[src/rtl/cache_pkg.sv]
// Shared types and default geometry for the direct-mapped write-through data cache.
package cache_pkg;

    typedef enum logic [1:0] {
        IDLE,
        REFILL,
        WTHRU
    } state_e;

    localparam int DEF_DATA_WIDTH = 32;
    localparam int DEF_ADDR_WIDTH = 32;
    localparam int DEF_SETS       = 16;
    localparam int DEF_LINE_WORDS = 4;

    localparam int OFF_W = $clog2(DEF_LINE_WORDS);
    localparam int IDX_W = $clog2(DEF_SETS);
    localparam int TAG_W = DEF_ADDR_WIDTH - IDX_W - OFF_W - 2;

endpackage

[src/rtl/data_cache_if.sv]
// Single-outstanding req/ack word bus between the cache (master) and backing memory (slave).
interface data_cache_if #(
    parameter int ADDR_WIDTH = 32,
    parameter int DATA_WIDTH = 32
);

    logic                  mem_req_o;
    logic                  mem_we_o;
    logic [ADDR_WIDTH-1:0] mem_addr_o;
    logic [DATA_WIDTH-1:0] mem_wdata_o;
    logic                  mem_ack_i;
    logic [DATA_WIDTH-1:0] mem_rdata_i;

    modport master (
        output mem_req_o, mem_we_o, mem_addr_o, mem_wdata_o,
        input  mem_ack_i, mem_rdata_i
    );

    modport slave (
        input  mem_req_o, mem_we_o, mem_addr_o, mem_wdata_o,
        output mem_ack_i, mem_rdata_i
    );

endinterface

[src/rtl/data_cache_ctrl.sv]
// Cache controller: IDLE/REFILL/WTHRU sequencing, refill word counter and registered
// backing-memory request signals. Array writes are signalled to the parent as strobes.
module data_cache_ctrl
    import cache_pkg::*;
#(
    parameter int DATA_WIDTH = DEF_DATA_WIDTH,
    parameter int ADDR_WIDTH = DEF_ADDR_WIDTH,
    parameter int LINE_WORDS = DEF_LINE_WORDS
) (
    input  logic                          clk_i,
    input  logic                          rst_n_i,
    input  logic                          rd_en_i,
    input  logic                          wr_en_i,
    input  logic                          hit_i,
    input  logic [ADDR_WIDTH-1:0]         addr_i,
    input  logic [DATA_WIDTH-1:0]         wdata_i,
    input  logic                          mem_ack_i,
    output logic                          stall_o,
    output logic                          rd_hit_o,
    output logic                          wr_hit_o,
    output logic                          refill_start_o,
    output logic                          refill_we_o,
    output logic                          refill_last_o,
    output logic [$clog2(LINE_WORDS)-1:0] refill_word_o,
    output logic                          mem_req_o,
    output logic                          mem_we_o,
    output logic [ADDR_WIDTH-1:0]         mem_addr_o,
    output logic [DATA_WIDTH-1:0]         mem_wdata_o
);

    localparam int WORD_W = $clog2(LINE_WORDS);
    localparam logic [WORD_W-1:0]     LAST_WORD = WORD_W'(LINE_WORDS - 1);
    localparam logic [ADDR_WIDTH-1:0] WORD_MASK = ~ADDR_WIDTH'(3);
    localparam logic [ADDR_WIDTH-1:0] LINE_MASK = ~ADDR_WIDTH'(LINE_WORDS * 4 - 1);

    state_e                state_q, state_d;
    logic [WORD_W-1:0]     cnt_q, cnt_d;
    logic                  req_q, req_d;
    logic                  we_q, we_d;
    logic [ADDR_WIDTH-1:0] addr_q, addr_d;
    logic [DATA_WIDTH-1:0] wdata_q, wdata_d;
    logic                  wr_done_q, wr_done_d;

    always_comb begin
        state_d        = state_q;
        cnt_d          = cnt_q;
        req_d          = req_q;
        we_d           = we_q;
        addr_d         = addr_q;
        wdata_d        = wdata_q;
        wr_done_d      = wr_done_q;
        stall_o        = 1'b1;
        rd_hit_o       = 1'b0;
        wr_hit_o       = 1'b0;
        refill_start_o = 1'b0;
        refill_we_o    = 1'b0;
        refill_last_o  = 1'b0;
        case (state_q)
            IDLE: begin
                stall_o   = 1'b0;
                wr_done_d = 1'b0;
                // wr_done_q marks the retire cycle of a finished store, which is still held upstream
                if (wr_en_i && !wr_done_q) begin
                    stall_o  = 1'b1;
                    wr_hit_o = hit_i;
                    state_d  = WTHRU;
                    req_d    = 1'b1;
                    we_d     = 1'b1;
                    addr_d   = addr_i & WORD_MASK;
                    wdata_d  = wdata_i;
                end else if (rd_en_i && !wr_en_i) begin
                    if (hit_i) begin
                        rd_hit_o = 1'b1;
                    end else begin
                        stall_o        = 1'b1;
                        refill_start_o = 1'b1;
                        state_d        = REFILL;
                        cnt_d          = '0;
                        req_d          = 1'b1;
                        we_d           = 1'b0;
                        addr_d         = addr_i & LINE_MASK;
                    end
                end
            end
            REFILL: begin
                if (mem_ack_i) begin
                    refill_we_o = 1'b1;
                    cnt_d       = cnt_q + 1'b1;
                    addr_d      = addr_q + ADDR_WIDTH'(4);
                    if (cnt_q == LAST_WORD) begin
                        refill_last_o = 1'b1;
                        state_d       = IDLE;
                        req_d         = 1'b0;
                    end
                end
            end
            WTHRU: begin
                if (mem_ack_i) begin
                    state_d   = IDLE;
                    req_d     = 1'b0;
                    wr_done_d = 1'b1;
                end
            end
            default: state_d = IDLE;
        endcase
    end

    always_ff @(posedge clk_i or negedge rst_n_i) begin
        if (!rst_n_i) begin
            state_q   <= IDLE;
            cnt_q     <= '0;
            req_q     <= 1'b0;
            we_q      <= 1'b0;
            addr_q    <= '0;
            wdata_q   <= '0;
            wr_done_q <= 1'b0;
        end else begin
            state_q   <= state_d;
            cnt_q     <= cnt_d;
            req_q     <= req_d;
            we_q      <= we_d;
            addr_q    <= addr_d;
            wdata_q   <= wdata_d;
            wr_done_q <= wr_done_d;
        end
    end

    assign refill_word_o = cnt_q;
    assign mem_req_o     = req_q;
    assign mem_we_o      = we_q;
    assign mem_addr_o    = addr_q;
    assign mem_wdata_o   = wdata_q;

endmodule

[src/rtl/data_cache.sv]
// Direct-mapped, write-through, no-write-allocate data cache between the M stage and
// backing memory. Holds the tag/data/valid arrays and hit logic; sequencing lives in the controller.
module data_cache
    import cache_pkg::*;
#(
    parameter int DATA_WIDTH = DEF_DATA_WIDTH,
    parameter int ADDR_WIDTH = DEF_ADDR_WIDTH,
    parameter int SETS       = DEF_SETS,
    parameter int LINE_WORDS = DEF_LINE_WORDS
) (
    input  logic                  clk_i,
    input  logic                  rst_n_i,
    input  logic                  rd_en_i,
    input  logic                  wr_en_i,
    input  logic [ADDR_WIDTH-1:0] addr_i,
    input  logic [DATA_WIDTH-1:0] wdata_i,
    output logic [DATA_WIDTH-1:0] rdata_o,
    output logic                  stall_o,
    data_cache_if.master          mem
);

    localparam int WORD_W   = $clog2(LINE_WORDS);
    localparam int SET_W    = $clog2(SETS);
    localparam int TAG_LSB  = WORD_W + SET_W + 2;
    localparam int TAG_BITS = ADDR_WIDTH - TAG_LSB;

    logic [WORD_W-1:0]       word_sel;
    logic [SET_W-1:0]        set_idx;
    logic [TAG_BITS-1:0]     addr_tag;
    logic                    hit;

    logic [DATA_WIDTH-1:0]   data_mem [SETS*LINE_WORDS];
    logic [TAG_BITS-1:0]     tag_mem  [SETS];
    logic [SETS-1:0]         valid_q, valid_d;

    logic                    rd_hit, wr_hit;
    logic                    refill_start, refill_we, refill_last;
    logic [WORD_W-1:0]       refill_word;
    logic                    data_we;
    logic [SET_W+WORD_W-1:0] data_waddr;
    logic [DATA_WIDTH-1:0]   data_wdata;

    logic                    req, we;
    logic [ADDR_WIDTH-1:0]   maddr;
    logic [DATA_WIDTH-1:0]   mwdata;

    assign word_sel = addr_i[WORD_W+1:2];
    assign set_idx  = addr_i[TAG_LSB-1:WORD_W+2];
    assign addr_tag = addr_i[ADDR_WIDTH-1:TAG_LSB];
    assign hit      = valid_q[set_idx] && (tag_mem[set_idx] == addr_tag);

    data_cache_ctrl #(
        .DATA_WIDTH (DATA_WIDTH),
        .ADDR_WIDTH (ADDR_WIDTH),
        .LINE_WORDS (LINE_WORDS)
    ) u_ctrl (
        .clk_i          (clk_i),
        .rst_n_i        (rst_n_i),
        .rd_en_i        (rd_en_i),
        .wr_en_i        (wr_en_i),
        .hit_i          (hit),
        .addr_i         (addr_i),
        .wdata_i        (wdata_i),
        .mem_ack_i      (mem.mem_ack_i),
        .stall_o        (stall_o),
        .rd_hit_o       (rd_hit),
        .wr_hit_o       (wr_hit),
        .refill_start_o (refill_start),
        .refill_we_o    (refill_we),
        .refill_last_o  (refill_last),
        .refill_word_o  (refill_word),
        .mem_req_o      (req),
        .mem_we_o       (we),
        .mem_addr_o     (maddr),
        .mem_wdata_o    (mwdata)
    );

    assign mem.mem_req_o   = req;
    assign mem.mem_we_o    = we;
    assign mem.mem_addr_o  = maddr;
    assign mem.mem_wdata_o = mwdata;

    assign rdata_o = rd_hit ? data_mem[{set_idx, word_sel}] : '0;

    // Refill and store-hit writes never coincide: one happens in REFILL, the other in IDLE
    always_comb begin
        data_we    = refill_we | wr_hit;
        data_waddr = refill_we ? {set_idx, refill_word} : {set_idx, word_sel};
        data_wdata = refill_we ? mem.mem_rdata_i : wdata_i;
    end

    always_comb begin
        valid_d = valid_q;
        if (refill_start) valid_d[set_idx] = 1'b0;
        if (refill_last)  valid_d[set_idx] = 1'b1;
    end

    always_ff @(posedge clk_i) begin
        if (data_we) data_mem[data_waddr] <= data_wdata;
        if (refill_last) tag_mem[set_idx] <= addr_tag;
    end

    always_ff @(posedge clk_i or negedge rst_n_i) begin
        if (!rst_n_i) valid_q <= '0;
        else          valid_q <= valid_d;
    end

endmodule
[src/flat_wrapper.sv]
// flat-port wrapper written by rule: the top's interface ports become plain ports
module data_cache_flat import cache_pkg::*;
#(
    parameter int DATA_WIDTH = DEF_DATA_WIDTH,
    parameter int ADDR_WIDTH = DEF_ADDR_WIDTH,
    parameter int SETS       = DEF_SETS,
    parameter int LINE_WORDS = DEF_LINE_WORDS
)
  (clk_i, rst_n_i, rd_en_i, wr_en_i, addr_i, wdata_i, rdata_o, stall_o, mem_mem_req_o, mem_mem_we_o, mem_mem_addr_o, mem_mem_wdata_o, mem_mem_ack_i, mem_mem_rdata_i);
  data_cache_if #(.ADDR_WIDTH(ADDR_WIDTH), .DATA_WIDTH(DATA_WIDTH)) mem_i ();
  input  logic clk_i;
  input  logic rst_n_i;
  input  logic rd_en_i;
  input  logic wr_en_i;
  input  logic [ADDR_WIDTH-1:0] addr_i;
  input  logic [DATA_WIDTH-1:0] wdata_i;
  output logic [DATA_WIDTH-1:0] rdata_o;
  output logic stall_o;
  output wire logic [$bits(mem_i.mem_req_o)-1:0] mem_mem_req_o;
  output wire logic [$bits(mem_i.mem_we_o)-1:0] mem_mem_we_o;
  output wire logic [$bits(mem_i.mem_addr_o)-1:0] mem_mem_addr_o;
  output wire logic [$bits(mem_i.mem_wdata_o)-1:0] mem_mem_wdata_o;
  input wire logic [$bits(mem_i.mem_ack_i)-1:0] mem_mem_ack_i;
  input wire logic [$bits(mem_i.mem_rdata_i)-1:0] mem_mem_rdata_i;
  assign mem_mem_req_o = mem_i.mem_req_o;
  assign mem_mem_we_o = mem_i.mem_we_o;
  assign mem_mem_addr_o = mem_i.mem_addr_o;
  assign mem_mem_wdata_o = mem_i.mem_wdata_o;
  assign mem_i.mem_ack_i = mem_mem_ack_i;
  assign mem_i.mem_rdata_i = mem_mem_rdata_i;
  data_cache #(.DATA_WIDTH(DATA_WIDTH), .ADDR_WIDTH(ADDR_WIDTH), .SETS(SETS), .LINE_WORDS(LINE_WORDS)) u_core (.clk_i(clk_i), .rst_n_i(rst_n_i), .rd_en_i(rd_en_i), .wr_en_i(wr_en_i), .addr_i(addr_i), .wdata_i(wdata_i), .rdata_o(rdata_o), .stall_o(stall_o), .mem(mem_i));
endmodule
[config.mk]
export PLATFORM = ihp-sg13g2
export DESIGN_NAME = data_cache_flat
export DESIGN_NICKNAME = d
export VERILOG_FILES = /design/src/rtl/cache_pkg.sv /design/src/rtl/data_cache_if.sv /design/src/rtl/data_cache_ctrl.sv /design/src/rtl/data_cache.sv /design/src/flat_wrapper.sv
export SDC_FILE = /design/constraint.sdc
export NUM_CORES = 2
export LEC_CHECK = 0
export BUFFER_PORTS_ARGS = -buffer_cell sg13g2_buf_4
export CAP_MARGIN = 20
export CORE_MARGIN = 22
export CORE_UTILIZATION = 62
export DETAILED_ROUTE_END_ITERATION = 10
export GPL_ROUTABILITY_DRIVEN = 0
export HOLD_SLACK_MARGIN = 0.1
export PLACE_DENSITY = 0.87
export SETUP_SLACK_MARGIN = 0.15
export SYNTH_ARGS = -nofsm -noshare
export SYNTH_HDL_FRONTEND = slang
export SYNTH_SLANG_ARGS = --single-unit
[constraint.sdc]
create_clock -name clk_i -period 3.05 [get_ports clk_i]
set_input_delay 0.305 -clock clk_i [delete_from_list [all_inputs] [get_ports clk_i]]
set_output_delay 0.305 -clock clk_i [all_outputs]
set_load 0.05 [all_outputs]
==> metrics.json <==
{
  "outcome": {"value": "finished with violations"},
  "failed_checks": {"value": "max-fanout violations, negative setup slack"},
  "drt-initial-drc-count": {"value": 7211},
  "area_delta_synth_final": {"value": 21.2, "unit": "%"},
  "post-route-cell-area": {"value": 267000, "unit": "µm²"},
  "largest_net_degree_at_the_start_of_global_routing": {"value": 17},
  "critPathRequiredTime": {"value": 2.74, "unit": "ns"},
  "die_h": {"value": 641, "unit": "µm"},
  "crit_path_cell_trace": {"value": "buf_4, buf_2, buf_2, buf_1, nand2_1, nor2_1, buf_8, buf_2, a221oi_1, mux2_1, a21oi_2, buf_8"},
  "ctsHtreeMaxLevel": {"value": 6},
  "path_common_cell": {"value": "sg13g2_buf_2"},
  "detailed_place.area": {"value": 247000, "unit": "µm²"},
  "cts_made_buffers": {"value": 396},
  "number_of_global_route_vias_before_repair": {"value": 83120},
  "report.final.setup_viol": {"value": 4},
  "floorplan.initialDensity": {"value": 62.4, "unit": "%"},
  "cellInternalPower": {"value": 76500, "unit": "µW"},
  "cap_viol_max_count": {"value": 0},
  "number_of_max_fanout_violations_in_the_final_report": {"value": 1},
  "final-max-slew-violation-count": {"value": 0},
  "placement_rows": {"value": 157},
  "detail_route.drc_violations": {"value": 0},
  "critical_path.slowest_cell": {"value": "sg13g2_nand2_1"},
  "grt_overflow": {"value": 0},
  "power.share.sequential": {"value": 57.2, "unit": "%"},
  "synth_top_area_share": {"value": 55.9, "unit": "%"},
  "worst-setup-path-type": {"value": "input pin to output port"},
  "n_antenna_cell": {"value": 0},
  "grt_antenna_before_repair": {"value": 3},
  "cp-end-kind": {"value": "output port"},
  "die_w": {"value": 641, "unit": "µm"},
  "rsz0062_at_grt": {"value": "true"},
  "top_level_ports": {"value": 200},
  "finalPower": {"value": 94500, "unit": "µW"},
  "timing.final.crit_share": {"value": 102, "unit": "%"},
  "tritoncts_clock_tree": {"value": "done"},
  "yosys_register_bits": {"value": 2517},
  "fraction_of_final_layout_cells_with_drive_strength_greater_than_1": {"value": 12.5, "unit": "%"},
  "detail_route.wirelength": {"value": 554000, "unit": "µm"},
  "cp_data_arrival_time": {"value": 2.80, "unit": "ns"},
  "post-route-worst-setup-slack": {"value": -0.0589, "unit": "ns"},
  "synthCells": {"value": 7937},
  "yosysUniqueCellTypes": {"value": 41},
  "detail_route.vias_per_cell": {"value": 7.13},
  "timing.final.hold_violations": {"value": 0},
  "clock-sinks": {"value": 2517},
  "cts-root-to-sink-buffers": {"value": 4},
  "ant_nets": {"value": 0},
  "placement.io_buffers": {"value": 195},
  "yosysTopAreaCell": {"value": "sg13g2_dfrbpq_1"},
  "post_dp_hpwl": {"value": 385000, "unit": "µm"},
  "crit_fanout": {"value": 8},
  "synth.yosys.seq_area_share": {"value": 55.9, "unit": "%"},
  "path_clk_slew": {"value": 0.02, "unit": "ns"},
  "share_comb_of_total_power": {"value": 11.6, "unit": "%"},
  "min_period": {"value": 3.11, "unit": "ns"},
  "maxSlewHeadroom": {"value": 72.8, "unit": "%"},
  "hp-class": {"value": "input pin to flop"},
  "power.share.switching": {"value": 19.1, "unit": "%"},
  "finish.net_count": {"value": 11697},
  "power.static_leakage": {"value": 7.98, "unit": "µW"},
  "layout.core_utilization": {"value": 75.6, "unit": "%"},
  "vdd.ir_drop.worst": {"value": 8080, "unit": "µV"},
  "highest_cell_delay_on_the_worst_timing_path": {"value": 0.40, "unit": "ns"},
  "insertion_delay_of_the_later_clocked_pin_in_the_worst_skew_pair": {"value": 0.48, "unit": "ns"},
  "clock.fmax": {"value": 322, "unit": "MHz"},
  "route.vias.total": {"value": 82737},
  "final.setup_skew": {"value": 0.0255, "unit": "ns"},
  "yosysWarnings": {"value": 1},
  "total_switching_power": {"value": 18000, "unit": "µW"},
  "grt_first_pass_wirelength": {"value": 773000, "unit": "µm"},
  "finalHoldWorstSlack": {"value": 0.272, "unit": "ns"},
  "wire_per_inst": {"value": 47.8, "unit": "µm"},
  "syn_avg_cell_area": {"value": 27.8, "unit": "µm²"},
  "syn_area": {"value": 221000, "unit": "µm²"},
  "max_slew.worst_pin.slew": {"value": 0.681, "unit": "ns"},
  "cts.root.buffer_cell": {"value": "sg13g2_buf_16"},
  "gr-usage-all-layers": {"value": 16.8, "unit": "%"},
  "design.die.area": {"value": 410000, "unit": "µm²"},
  "preCtsSetupSlack": {"value": -0.221, "unit": "ns"},
  "type_of_element_launching_the_critical_path": {"value": "input pin"},
  "drt_first_pass_iters": {"value": 6},
  "tapcell.inserted": {"value": 0},
  "power.clock.fraction": {"value": 31.2, "unit": "%"},
  "ys_top_cells_by_area": {"value": "sg13g2_dfrbpq_1 (56%), sg13g2_mux2_1 (22%), sg13g2_mux4_1 (10%)"},
  "powerDensity": {"value": 353, "unit": "nW/µm²"},
  "design.core.area": {"value": 354000, "unit": "µm²"}
}
==> power groups by stage <==
stage                     clock network, µW  logic (µW)  registers (µW)
final                                 29500       11000           54000
after global routing                  30400       11500           54200
after CTS                             29100       10600           53800
after detailed placement                  0       10300           54100
after global placement                    0        9910           53700
after floorplan                           0        7030           53900
==> what timing repair did <==
action                     4_1_cts  5_1_grt
setup buffers                    9        4
hold endpoints to repair       240        0
hold buffers                    61        0
resized for setup               92       12
pin swaps                       12        4
setup endpoints to repair       33       66
==> synthesized netlist by cell type, drive strengths merged <==
library cell	instances
a21o	25
a21oi	129
a221oi	32
a22oi	179
and2	38
and3	1
and4	11
buf	969
dfrbpq	2517
inv	56
mux2	2627
mux4	606
nand2	184
nand2b	58
nand3	112
nand3b	1
nand4	45
nor2	129
nor2b	22
nor3	26
nor4	14
o21ai	126
or2	6
or3	1
or4	1
tiehi	1
tielo	1
xnor2	8
xor2	12
==> cells in the final DEF, fill, tap and decap left out, types with 13 or more instances in the layout <==
master | synthesis | layout
sg13g2_dfrbpq_1 | 2517 | 2512
sg13g2_a221oi_1 | 32 | 32
sg13g2_a21oi_1 | 77 | 65
sg13g2_a22oi_1 | 179 | 179
sg13g2_nand2_1 | 174 | 171
sg13g2_inv_1 | 53 | 53
sg13g2_buf_8 | 162 | 318
sg13g2_and2_1 | 38 | 38
sg13g2_nand4_1 | 45 | 45
sg13g2_nand2b_1 | 57 | 57
sg13g2_nor2_2 | 1 | 19
sg13g2_nand3_1 | 112 | 112
sg13g2_a21o_1 | 25 | 25
sg13g2_buf_16 | 124 | 525
sg13g2_buf_4 | 52 | 255
sg13g2_mux4_1 | 606 | 606
sg13g2_a21oi_2 | 52 | 64
sg13g2_nor3_1 | 24 | 24
sg13g2_mux2_1 | 2627 | 2627
sg13g2_dlygate4sd3_1 | 0 | 61
sg13g2_nor2_1 | 128 | 110
sg13g2_buf_1 | 481 | 812
sg13g2_o21ai_1 | 126 | 126
sg13g2_nor2b_1 | 22 | 16
sg13g2_buf_2 | 150 | 229
sg13g2_nand2_2 | 10 | 13
sg13g2_tiehi | 1 | 2432
==> logic make-up (layout without fill, tap and decap cells) <==
group           Yosys count  after routing  synth area share, %
xor+xnor                 20             20                0.132
other cells               2           2434              0.00658
compound gates          491            491                 2.41
flops                  2517           2517                 55.9
simple gates            649            649                 2.55
mux                    3233           3233                 32.1
buf+inv                1025           2256                 6.96
==> area by class of cell <==
cell class	count	area, µm²
Sequential cell	2517	123000
Fill cell	11413	86300
Multi-Input combinational cell	4393	82200
Timing Repair Buffer	1798	25800
Clock buffer	402	18200
Tie cell	2434	17700
Inverter	56	310
==> layer usage <==
layer	wire [µm]	global-route usage, %	vias up
Metal1	-	-	36750
Metal2	273000	40.8	40885
Metal3	229000	25.2	4928
Metal4	50100	3.01	174
Metal5	1980	0.0681	-
==> registers in the layout (all words and copies together) (netlist names) <==
signal / cells
u_core.data_mem: 2048
u_core.tag_mem: 384
u_core.u_ctrl.mem_wdata_o: 32
u_core.u_ctrl.mem_addr_o: 30
u_core.valid_q: 16
u_core.u_ctrl.refill_word_o: 2
u_core.u_ctrl.state_q: 2
u_core.u_ctrl.mem_req_o: 1
u_core.u_ctrl.mem_we_o: 1
u_core.u_ctrl.wr_done_q: 1
==> worst paths after layout <==
kind,start,to,slack [ns],cells past startpoint
setup / recovery,addr_i[6],rdata_o[27],-0.06,12
hold / removal,addr_i[30],u_core.tag_mem[13][22],0.27,3
setup reg to reg,u_core.tag_mem[8][23],u_core.data_mem[8][5],0.22,15
hold reg to reg,u_core.tag_mem[4][8],u_core.tag_mem[4][8],0.28,2
max in group asynchronous,rst_n_i,u_core.valid_q[1],1.45,6
min in group asynchronous,rst_n_i,u_core.u_ctrl.mem_wdata_o[3],0.55,2
==> stage by stage <==
| step | std cells | TNS, ns |
|---|---|---|
| 2_1_floorplan | 10369 | 0 |
| 3_3_place_gp | 11124 | -6.48 |
| 5_1_grt | 11600 | -3.85 |
| 3_5_place_dp | 11124 | -21.64 |
| 4_1_cts | 11596 | -0.458 |
| 6_report | 11600 | -0.135 |
==> worst max-delay path, delay by kind of cell <==
kind | cells | cell delay, ns
buffers and inverters | 7 | 1.30
AND/OR/NAND/NOR | 2 | 0.66
AO/OA/AOI/OAI | 2 | 0.30
multiplexers | 1 | 0.21
No activity file was read; power rests on OpenSTA's default activity.
